<file path="config.mk">
export PLATFORM = ihp-sg13g2
export DESIGN_NAME = seg_scan_ctrl_flat
export DESIGN_NICKNAME = d
export VERILOG_FILES = /design/src/rtl/seg_scan_ctrl_if.sv /design/src/rtl/seg_scan_ctrl.sv /design/src/flat_wrapper.sv
export SDC_FILE = /design/constraint.sdc
export NUM_CORES = 1
export LEC_CHECK = 0
export ABC_AREA = 1
export BUFFER_PORTS_ARGS = -buffer_cell sg13g2_buf_2
export CAP_MARGIN = 0
export CELL_PAD_IN_SITES_DETAIL_PLACEMENT = 0
export CELL_PAD_IN_SITES_GLOBAL_PLACEMENT = 2
export CORE_MARGIN = 35
export CORE_UTILIZATION = 36
export DETAILED_ROUTE_END_ITERATION = 8
export GPL_ROUTABILITY_DRIVEN = 0
export PLACE_DENSITY_LB_ADDON = 0.1
export SETUP_SLACK_MARGIN = 0.05
export SLEW_MARGIN = 5
export SYNTH_ARGS = -nofsm -noshare
export SYNTH_HDL_FRONTEND = slang
export SYNTH_SLANG_ARGS = --single-unit
</file>
<file path="constraint.sdc">
create_clock -name clk -period 1.3 [get_ports clk]
set_input_delay 0.26 -clock clk [delete_from_list [all_inputs] [get_ports clk]]
set_output_delay 0.26 -clock clk [all_outputs]
set_load 0.02 [all_outputs]
</file>
<file path="src/rtl/seg_scan_ctrl_if.sv">
`default_nettype none
// ============================================================================
//  Module      : seg_scan_ctrl_if
//  Description : Bundle between the MMIO write decoder and the seven-segment
//                scan controller. Carries the display-word write port, the
//                commit/frame pulses and the segment/anode pin drives.
//  Revision    : 1.0 - initial release
// ============================================================================
interface seg_scan_ctrl_if;
    logic        wr_en;
    logic [31:0] wr_data;
    logic [7:0]  wr_mask;
    logic        lz_en;
    logic        wr_ack;
    logic        frame_done;
    logic [6:0]  seg;
    logic [7:0]  an;

    // CPU/decoder side: issues writes, observes pulses and pins
    modport master (
        output wr_en,
        output wr_data,
        output wr_mask,
        output lz_en,
        input  wr_ack,
        input  frame_done,
        input  seg,
        input  an
    );

    // Scan controller side
    modport slave (
        input  wr_en,
        input  wr_data,
        input  wr_mask,
        input  lz_en,
        output wr_ack,
        output frame_done,
        output seg,
        output an
    );
endinterface
`default_nettype wire

</file>
<file path="src/rtl/seg_scan_ctrl.sv">
`default_nettype none
// ============================================================================
//  Module      : seg_scan_ctrl
//  Description : Time-multiplexed scan controller for an 8-digit common-anode
//                seven-segment display. A written word waits in pending
//                registers and commits only at a frame boundary, so a frame
//                never mixes old and new digits. Each slot starts with a
//                blanking interval; digits can be masked or suppressed as
//                leading zeros. All pin outputs are registered.
//  Revision    : 1.0 - initial release
// ============================================================================
module seg_scan_ctrl #(
    parameter int PRESCALE = 1000,  // clk cycles per digit slot (>= 2)
    parameter int BLANK    = 16     // dark cycles at slot start (< PRESCALE)
) (
    input  wire logic       clk,
    input  wire logic       rst,
    seg_scan_ctrl_if.slave  bus
);

    localparam int                 c_cnt_w   = $clog2(PRESCALE);
    localparam logic [c_cnt_w-1:0] c_cnt_max = c_cnt_w'(PRESCALE - 1);
    localparam logic [c_cnt_w-1:0] c_blank   = c_cnt_w'(BLANK);

    // Scan position
    logic [c_cnt_w-1:0] r_cnt;
    logic [2:0]         r_d;

    // Pending (written, not yet displayed) word
    logic [31:0]        r_p_data;
    logic [7:0]         r_p_mask;
    logic               r_p_lz;
    logic               r_p_valid;

    // Active (currently displayed) word
    logic [31:0]        r_a_data;
    logic [7:0]         r_a_mask;
    logic               r_a_lz;

    // Registered outputs
    logic [7:0]         r_an;
    logic [6:0]         r_seg;
    logic               r_wr_ack;
    logic               r_frame_done;

    // Combinational helpers
    logic               w_slot_end;
    logic               w_fb;
    logic               w_commit;
    logic [7:0]         w_lz_sup;
    logic [3:0]         w_nib;
    logic               w_vis;
    logic [6:0]         w_hex_seg;
    logic [7:0]         w_an_nxt;
    logic [6:0]         w_seg_nxt;

    assign w_slot_end = (r_cnt == c_cnt_max);
    assign w_fb       = w_slot_end && (r_d == 3'd7);
    // A write landing on the boundary commits at once, even with nothing pending
    assign w_commit   = w_fb && (r_p_valid || bus.wr_en);

    // Prescale counter and digit index; d wraps 7->0 by natural overflow
    always_ff @(posedge clk) begin
        if (rst) begin
            r_cnt <= '0;
            r_d   <= 3'd0;
        end else if (w_slot_end) begin
            r_cnt <= '0;
            r_d   <= r_d + 3'd1;
        end else begin
            r_cnt <= r_cnt + 1'b1;
        end
    end

    // Pending registers: last write wins, cleared by commit or reset
    always_ff @(posedge clk) begin
        if (rst) begin
            r_p_data  <= 32'd0;
            r_p_mask  <= 8'd0;
            r_p_lz    <= 1'b0;
            r_p_valid <= 1'b0;
        end else if (w_commit) begin
            r_p_valid <= 1'b0;
        end else if (bus.wr_en) begin
            r_p_data  <= bus.wr_data;
            r_p_mask  <= bus.wr_mask;
            r_p_lz    <= bus.lz_en;
            r_p_valid <= 1'b1;
        end
    end

    // Active registers: load at frame boundary, same-cycle write bypasses pending
    always_ff @(posedge clk) begin
        if (rst) begin
            r_a_data <= 32'd0;
            r_a_mask <= 8'h00;
            r_a_lz   <= 1'b0;
        end else if (w_commit) begin
            if (bus.wr_en) begin
                r_a_data <= bus.wr_data;
                r_a_mask <= bus.wr_mask;
                r_a_lz   <= bus.lz_en;
            end else begin
                r_a_data <= r_p_data;
                r_a_mask <= r_p_mask;
                r_a_lz   <= r_p_lz;
            end
        end
    end

    // Leading-zero suppression: digit k dark when it and all higher nibbles are 0
    generate
        for (genvar k = 0; k < 8; k++) begin : g_lz
            if (k == 0) begin : g_lz_lsd
                assign w_lz_sup[k] = 1'b0;
            end else begin : g_lz_upper
                assign w_lz_sup[k] = r_a_lz && ((r_a_data >> (4 * k)) == 32'd0);
            end
        end
    endgenerate

    assign w_nib = r_a_data[{r_d, 2'b00} +: 4];
    assign w_vis = r_a_mask[r_d] && (r_cnt >= c_blank) && !w_lz_sup[r_d];

    // Hex to active-low segment pattern, bit order gfedcba
    always_comb begin
        w_hex_seg = 7'h7F;
        case (w_nib)
            4'h0:    w_hex_seg = 7'b1000000;
            4'h1:    w_hex_seg = 7'b1111001;
            4'h2:    w_hex_seg = 7'b0100100;
            4'h3:    w_hex_seg = 7'b0110000;
            4'h4:    w_hex_seg = 7'b0011001;
            4'h5:    w_hex_seg = 7'b0010010;
            4'h6:    w_hex_seg = 7'b0000010;
            4'h7:    w_hex_seg = 7'b1111000;
            4'h8:    w_hex_seg = 7'b0000000;
            4'h9:    w_hex_seg = 7'b0010000;
            4'hA:    w_hex_seg = 7'b0001000;
            4'hB:    w_hex_seg = 7'b0000011;
            4'hC:    w_hex_seg = 7'b1000110;
            4'hD:    w_hex_seg = 7'b0100001;
            4'hE:    w_hex_seg = 7'b0000110;
            4'hF:    w_hex_seg = 7'b0001110;
            default: w_hex_seg = 7'h7F;
        endcase
    end

    // Next pin state: one anode low when the current digit is visible
    always_comb begin
        w_an_nxt  = 8'hFF;
        w_seg_nxt = 7'h7F;
        if (w_vis) begin
            w_an_nxt  = ~(8'd1 << r_d);
            w_seg_nxt = w_hex_seg;
        end
    end

    // Output registers: one cycle behind the scan position
    always_ff @(posedge clk) begin
        if (rst) begin
            r_an         <= 8'hFF;
            r_seg        <= 7'h7F;
            r_wr_ack     <= 1'b0;
            r_frame_done <= 1'b0;
        end else begin
            r_an         <= w_an_nxt;
            r_seg        <= w_seg_nxt;
            r_wr_ack     <= w_commit;
            r_frame_done <= w_fb;
        end
    end

    assign bus.an         = r_an;
    assign bus.seg        = r_seg;
    assign bus.wr_ack     = r_wr_ack;
    assign bus.frame_done = r_frame_done;

endmodule
`default_nettype wire

</file>
<file path="src/flat_wrapper.sv">
// flat-port wrapper written by rule: the top's interface ports become plain ports
module seg_scan_ctrl_flat 
#(
    parameter int PRESCALE = 1000,                                     
    parameter int BLANK    = 16                                              
)
  (clk, rst, bus_wr_en, bus_wr_data, bus_wr_mask, bus_lz_en, bus_wr_ack, bus_frame_done, bus_seg, bus_an);
  seg_scan_ctrl_if bus_i ();
  input  wire logic clk;
  input  wire logic rst;
  input wire logic [$bits(bus_i.wr_en)-1:0] bus_wr_en;
  input wire logic [$bits(bus_i.wr_data)-1:0] bus_wr_data;
  input wire logic [$bits(bus_i.wr_mask)-1:0] bus_wr_mask;
  input wire logic [$bits(bus_i.lz_en)-1:0] bus_lz_en;
  output wire logic [$bits(bus_i.wr_ack)-1:0] bus_wr_ack;
  output wire logic [$bits(bus_i.frame_done)-1:0] bus_frame_done;
  output wire logic [$bits(bus_i.seg)-1:0] bus_seg;
  output wire logic [$bits(bus_i.an)-1:0] bus_an;
  assign bus_i.wr_en = bus_wr_en;
  assign bus_i.wr_data = bus_wr_data;
  assign bus_i.wr_mask = bus_wr_mask;
  assign bus_i.lz_en = bus_lz_en;
  assign bus_wr_ack = bus_i.wr_ack;
  assign bus_frame_done = bus_i.frame_done;
  assign bus_seg = bus_i.seg;
  assign bus_an = bus_i.an;
  seg_scan_ctrl #(.PRESCALE(PRESCALE), .BLANK(BLANK)) u_core (.clk(clk), .rst(rst), .bus(bus_i));
endmodule
</file>
==> metrics, run 1 <==
outcome finished, violations left; violated checks fanout limit; CP Launch Type register; Antenna Nets Post-Route 0; RSZ-0062 raised after global routing true; area grow syn2layout 35.1%; DR vias 4881; max_cap viols 0; final hold violation count 0; # setup viols final 0; clk sinks 113; CTS tree done; critical path type reg -> reg; most common cell after layout, fill and taps aside tiehi; initial antenna violation count 0; post-DR wirelength/cell 22.9 um; Synth Warn # 1; switching power ~1600 uW; share of cells above drive strength 1 a little under a third; Seq cells post-synth 113; CTS H-Tree Depth 5; most frequent cells in the layout 113 x tiehi, 107 x dfrbpq_1, 106 x nand2_2; Clk Latency, worst-skew pair 380 ps; cell taking the most area after synthesis dfrbpq_1; setup TNS 0 ps; post-synthesis sequential area ratio 49.9%; Ant. Diodes 0; Hold WS around 91 ps; TritonRoute pass-1 iters 4; Worst Skew 16.3 ps; Mapped Area 0.0111 mm^2; Worst Path Arrival 1530 ps; nets@finish around 1k; pre-CTS setup slack -65.9 ps; vias in the first global route 5391; Die X between 200 and 250 um; hold_buf cts 0; number of well taps 0; row count 45; CP endpoint kind register; clock-pin transition on the worst setup and hold timing paths 20 ps; largest net degree at the start of global routing 17; Die Area 0.0603 mm^2; CP required 1540 ps; Syn Area/Cell 16.1 um^2; worst hold path class in -> reg; FMAX 0.779 GHz; Max clock buf depth 3; final worst setup slack 16.9 ps; Synth area leaders dfrbpq_1 50%, nand2_1 9.4%, mux2_1 6.7%, nand2_2 6.4%, nand3_1 5.7%; CP Max Fanout 8; Pleak 1.02 uW; die height 246 um; Worst Tran Pin Value approximately 240 ps; total gr overflow 0; max-fanout violation count 1; core area 0.0298 mm^2; Distinct cells, synth 27; Root Driver buf_8; DR vias/cell 4.93; R2R setup slack 20 ps; Period Utilization, post-route 98.7%; boundary pin count 61; DRC viols 0; drt initial violations 188; Mapped Cells 689; GRT Total Usage 4.99%; Slew Limit Fails 0; fin crit period 1280 ps; first-pass GRT wire length 35.1 mm; Sequential Power Share 46.7%; Sw Share 16.0%; area of the multi-input gates 0.00472 mm^2; Max-Slew Margin vs Limit 90.5%; Clk network pwr share 50.0%; peak supply drop 44200 uV; HPWL after DPL 17.7 mm; drt total wl 22.7 mm; share of the synthesized area in the top cell type 49.9%; register area around 0.0055 mm^2; P_int about 8600 uW; Gate power share around 3.3%; Pwr Density 681 mW/mm^2; Placement Cell Area 0.0127 mm^2; CTS Buf Count 49; input/output buffers 60; initial core utilization a little under two fifths; design area 0.0150 mm^2; fill count 1761
[flip-flops by register name, summed over array words and instances, names as in the netlist]
register               cells
u_core.bus.an              8
u_core.r_p_mask            8
u_core.r_a_mask            8
u_core.bus.wr_ack          1
u_core.r_a_lz              1
u_core.bus.seg             7
u_core.bus.frame_done      1
u_core.r_d                 3
u_core.r_p_lz              1
u_core.r_a_data           32
u_core.r_p_valid           1
u_core.r_cnt              10
u_core.r_p_data           32
[metrics by stage]
| step | cells | utilization, % | power, uW |
|---|---|---|---|
| finish | 990 | 50.3 | 10200 |
| global route | 990 | 50.3 | 10500 |
| CTS | 984 | 49.2 | 10300 |
| detailed placement | 907 | 42.7 | 5120 |
| global placement | 907 | 42.7 | 5120 |
| floorplan | 801 | - | 5000 |
[Yosys cell counts (all sizes together)]
master,number
dfrbpq,113
mux2,41
o21ai,47
a22oi,1
inv,59
nand2,208
nor2b,10
nor3,17
a21oi,11
tiehi,1
a21o,1
and2,2
nor2,62
buf,37
nand4,2
nand3,70
nand2b,7
[routing by layer]
layer   wire [um]  part of all wire [%]  GRT usage [%]  vias to the layer above
Metal5          0                     0              0                        -
Metal1          -                     -              -                     2784
Metal3      10200                    45           8.37                       39
Metal4        193                  0.85         0.0420                        0
Metal2      12300                    54           11.9                     2058
[power by group through the flow]
stage,Combinational [uW],Sequential (uW),Clock (uW)
4_1_cts,331,4770,5170
3_3_place_gp,320,4800,0
6_report,335,4770,5110
2_1_floorplan,211,4790,0
3_5_place_dp,324,4800,0
5_1_grt,374,4770,5380
[final timing paths]
kind / from / end / cells past startpoint
setup / recovery: u_core.r_cnt[4] / u_core.r_p_data[11] / 12
hold / removal: rst / u_core.r_d[2] / 2
setup reg to reg: u_core.r_cnt[4] / u_core.r_p_data[11] / 12
hold reg to reg: u_core.r_p_data[20] / u_core.r_p_data[20] / 2
[repair_timing]
| action | in CTS | in global routing |
|---|---|---|
| setup buffers | 13 | 8 |
| gates resized for setup | 44 | 53 |
| pin swaps | 4 | 15 |
| setup endpoints to repair | 90 | 105 |
[final cells by class]
type | count | share of cell area (%)
sequential | 113 | 37.0
multi-input combinational | 479 | 31.5
timing repair buffer | 162 | 13.2
clock buffer | 49 | 10.0
tie | 113 | 5.47
inverter | 59 | 2.29
clock inverter | 15 | 0.545
[kinds of logic after synthesis]
logic type      count (synthesis)  share of synthesized area [%]
flops                         113                           49.9
other cells                     1                         0.0654
compound gates                 60                           4.96
mux                            41                           6.71
buf+inv                        96                           9.28
simple gates                  378                           29.1
[critical path, stage by stage (launching register included)]
cell	delay (ps)
dfrbpq_2	190
inv_2	30
nand4_1	120
nor3_2	140
inv_2	50
nor2_2	40
nand2b_1	100
nor2_2	100
buf_8	130
buf_16	100
buf_16	80
nand2_2	40
nand2_1	30
No activity file was read; power rests on OpenSTA's default activity.
==> inputs of run 2 (changes only) <==
--- a/config.mk
+++ b/config.mk
@@ -16,7 +16,6 @@
 export GPL_ROUTABILITY_DRIVEN = 0
 export PLACE_DENSITY_LB_ADDON = 0.1
 export SETUP_SLACK_MARGIN = 0.05
-export SLEW_MARGIN = 5
 export SYNTH_ARGS = -nofsm -noshare
 export SYNTH_HDL_FRONTEND = slang
 export SYNTH_SLANG_ARGS = --single-unit
==> constraint.sdc (replaced) <==
create_clock -name clk -period 1.3 [get_ports clk]
set_input_delay 0 -clock clk [delete_from_list [all_inputs] [get_ports clk]]
set_output_delay 0 -clock clk [all_outputs]
set_load 0.02 [all_outputs]
==> run 2 against run 1 <==
  * The run ends with fanout limit, setup timing unresolved
  * Register-to-register slack got worse by 40 ps
  * Cell count is 5.4% higher
  * Flip-flop and latch count unchanged
  * Wire length grew 1.4%
  * Combinational power increased by 26%
  * Utilization is 3.6 points higher
  * Fmax decreased by 3.1%
  * Sequential power about the same
  * Total power increased by 0.73%
  * Largest cell class unchanged
  * Clock-buffer cell count stayed put
  * Hold slack got worse by 37 ps
==> metrics, run 2 (same netlist as run 1, synthesis figures left out) <==
outcome finished, violations left; violated checks fanout limit, setup timing; DRC viols 0 (unchanged); Max-Slew Margin vs Limit 90.6% (+0.13 points); # setup viols final 10 (+10); HPWL after DPL 17.6 mm (-0.30%); Die Area 0.0603 mm^2 (unchanged); number of well taps 0 (unchanged); Slew Limit Fails 0 (unchanged); RSZ-0062 raised after global routing true; hold path depth 5 (+3); crit-path cells nand2_2 > nor2b_2 > inv_2 > nor3_2 > inv_2 > nor2_2 > nand2b_1 > nor2_2 > buf_8 > buf_16 > buf_16 > nand2_2 > o21ai_1; total gr overflow 0 (unchanged); clock-pin transition on the worst setup and hold timing paths 20 ps (about the same); R2R cell count 13 (+1); initial core utilization 37.2% (unchanged); CP delay by family, top simple AND/OR/NAND/NOR gates; RR Endpoint u_core.r_a_mask[2]; Root Driver buf_8; DR WL Metal4 141 um (-27%); critical path type reg -> reg; Worst Tran Pin Value 235 ps (-3.18 ps); first-pass GRT wire length 36.4 mm (+3.7%); CTS H-Tree Depth 5 (unchanged); GRT Total Usage 5.13% (+0.14 points); launching point of the worst reg2reg path u_core.r_cnt[1]; core area 0.0298 mm^2 (unchanged); Antenna Nets Post-Route 0 (unchanged); final cell count without fillers 1043 (+5.4%); pre-CTS setup slack -246 ps (-180 ps); drt initial violations 163 (-13%); most common cell after layout, fill and taps aside nand2_2; nets@finish 1074 (+5.2%); Pleak 0.977 uW (-4.7%); boundary pin count 61 (unchanged); Worst Setup SP u_core.r_cnt[1]; die height 246 um (unchanged); Clk Latency, worst-skew pair 380 ps (about the same); CP endpoint kind register; R2R setup slack -20 ps (-40 ps); CP Launch Type register; CP required 1540 ps (about the same); most frequent cells in the layout 118 x nand2_2, 113 x tiehi, 109 x dfrbpq_1; Worst Path Arrival 1570 ps (+40 ps); vias in the first global route 5689 (+5.5%); largest net degree at the start of global routing 17 (unchanged); CP max-delay cell dfrbpq_2; Ant. Diodes 0 (unchanged); Cells after DPL 915 (+0.88%); slowest stage delay, CP 180 ps (about the same); CP Max Fanout 8 (unchanged); peak supply drop 37400 uV (-15%); max-fanout violation count 1 (unchanged); Worst Skew 18.8 ps (+2.47 ps); CP bufs+invs 5 (unchanged); FMAX 0.755 GHz (-3.1%); initial antenna violation count 0 (unchanged); row count 45 (unchanged); drt total wl 23.0 mm (+1.4%); final hold violation count 0 (unchanged); Max clock buf depth 3 (unchanged); input/output buffers 60 (unchanged); clk sinks 113 (unchanged); Period Utilization, post-route 102% (+3.2 points); post-DR wirelength/cell 22.1 um (-3.7%); DR vias/cell 4.94 (+0.23%); DR vias 5154 (+5.6%); Die X 246 um (unchanged); share of cells above drive strength 1 30.0% (-0.60 points); Worst Hold End u_core.r_p_data[19]; Metal2 WL 12.6 mm (+2.4%); WL Metal3 10.3 mm (+0.79%); fin crit period 1320 ps (+41.4 ps); worst hold path class in -> reg; Top Registers u_core.r_a_data: 32 flops, u_core.r_p_data: 32 flops, u_core.r_cnt: 10 flops; final worst setup slack -24.5 ps (-41.4 ps); max_cap viols 0 (unchanged); TritonRoute pass-1 iters 4 (unchanged); area grow syn2layout 44.8%; CTS tree done; CTS Buf Count 49 (unchanged); Worst Hold Launch rst; Pwr Density 640 mW/mm^2 (-6.0%)
[run 2: cell types whose count changed in the layout (fill, tap and decap cells not counted), moves of 2 or more]
| cell | previous run | this run |
|---|---|---|
| buf_1 | 51 | 60 |
| buf_16 | 25 | 31 |
| buf_2 | 79 | 72 |
| buf_8 | 49 | 51 |
| dfrbpq_1 | 107 | 109 |
| dfrbpq_2 | 6 | 4 |
| dlygate4sd3_1 | 0 | 44 |
| inv_2 | 6 | 4 |
| nand2_1 | 102 | 90 |
| nand2_2 | 106 | 118 |
[run 2: layout make-up]
| class | count | area, um^2 |
|---|---|---|
| multi-input cells | 479 | 4770 |
| tie cells | 113 | 820 |
| repair buffers | 215 | 3000 |
| flip-flops and latches | 113 | 5540 |
| inverters | 59 | 345 |
| clock inverters | 15 | 81.6 |
| fillers | 1722 | 13700 |
| clock buffers | 49 | 1500 |
[run 2: per-layer routing]
metal / track usage (%) / part of all wire (%)
Metal3: 8.50 / 45
Metal5: 0 / 0
Metal4: 0 / 0.61
Metal2: 12.4 / 55
[run 2: worst max path at each step]
stage | cells past startpoint | slack, ps | to
6_report | 13 | -20 | u_core.r_a_mask[2]
5_1_grt | 13 | -160 | u_core.r_p_data[7]
4_1_cts | 12 | -20 | u_core.r_a_mask[2]
3_5_place_dp | 13 | -250 | u_core.r_p_data[9]
3_3_place_gp | 10 | -70 | u_core.bus.seg[3]
2_1_floorplan | 13 | 60 | u_core.r_a_data[17]
[run 2: worst reg2reg max path: cells and delay by family (launching register included)]
kind / cells / stage delay (ps)
AO/OA/AOI/OAI: 1 / 50
buffers and inverters: 5 / 410
flip-flops: 1 / 180
AND/OR/NAND/NOR: 7 / 550
[run 2: timing repair]
| item | 4_1_cts | 5_1_grt |
|---|---|---|
| setup endpoints to repair | 95 | 103 |
| setup buffers | 16 | 8 |
| hold buffers | 44 | 0 |
| resized for setup | 70 | 64 |
| endpoints found under the hold margin | 87 | 0 |
| pin swaps | 14 | 14 |
[run 2: metrics by stage]
step	power [uW]	util (%)	TNS [ps]	area, um^2	hold WS, ps
5_1_grt	10600	53.9	-9150	16100	51.1
4_1_cts	10300	52.6	-24.8	15700	34.9
3_5_place_dp	5120	42.9	-8800	12800	197
3_3_place_gp	5110	42.8	-354	12800	200
6_report	10300	53.9	-89.4	16100	54.2
2_1_floorplan	5000	-	0	11900	154
[run 2: where the power goes]
| group | switching, uW | internal [uW] | total [uW] |
|---|---|---|---|
| registers | 31.0 | 4740 | 4770 |
| logic | 185 | 236 | 421 |
| clock network | 1420 | 3680 | 5100 |
| total | 1640 | 8650 | 10300 |
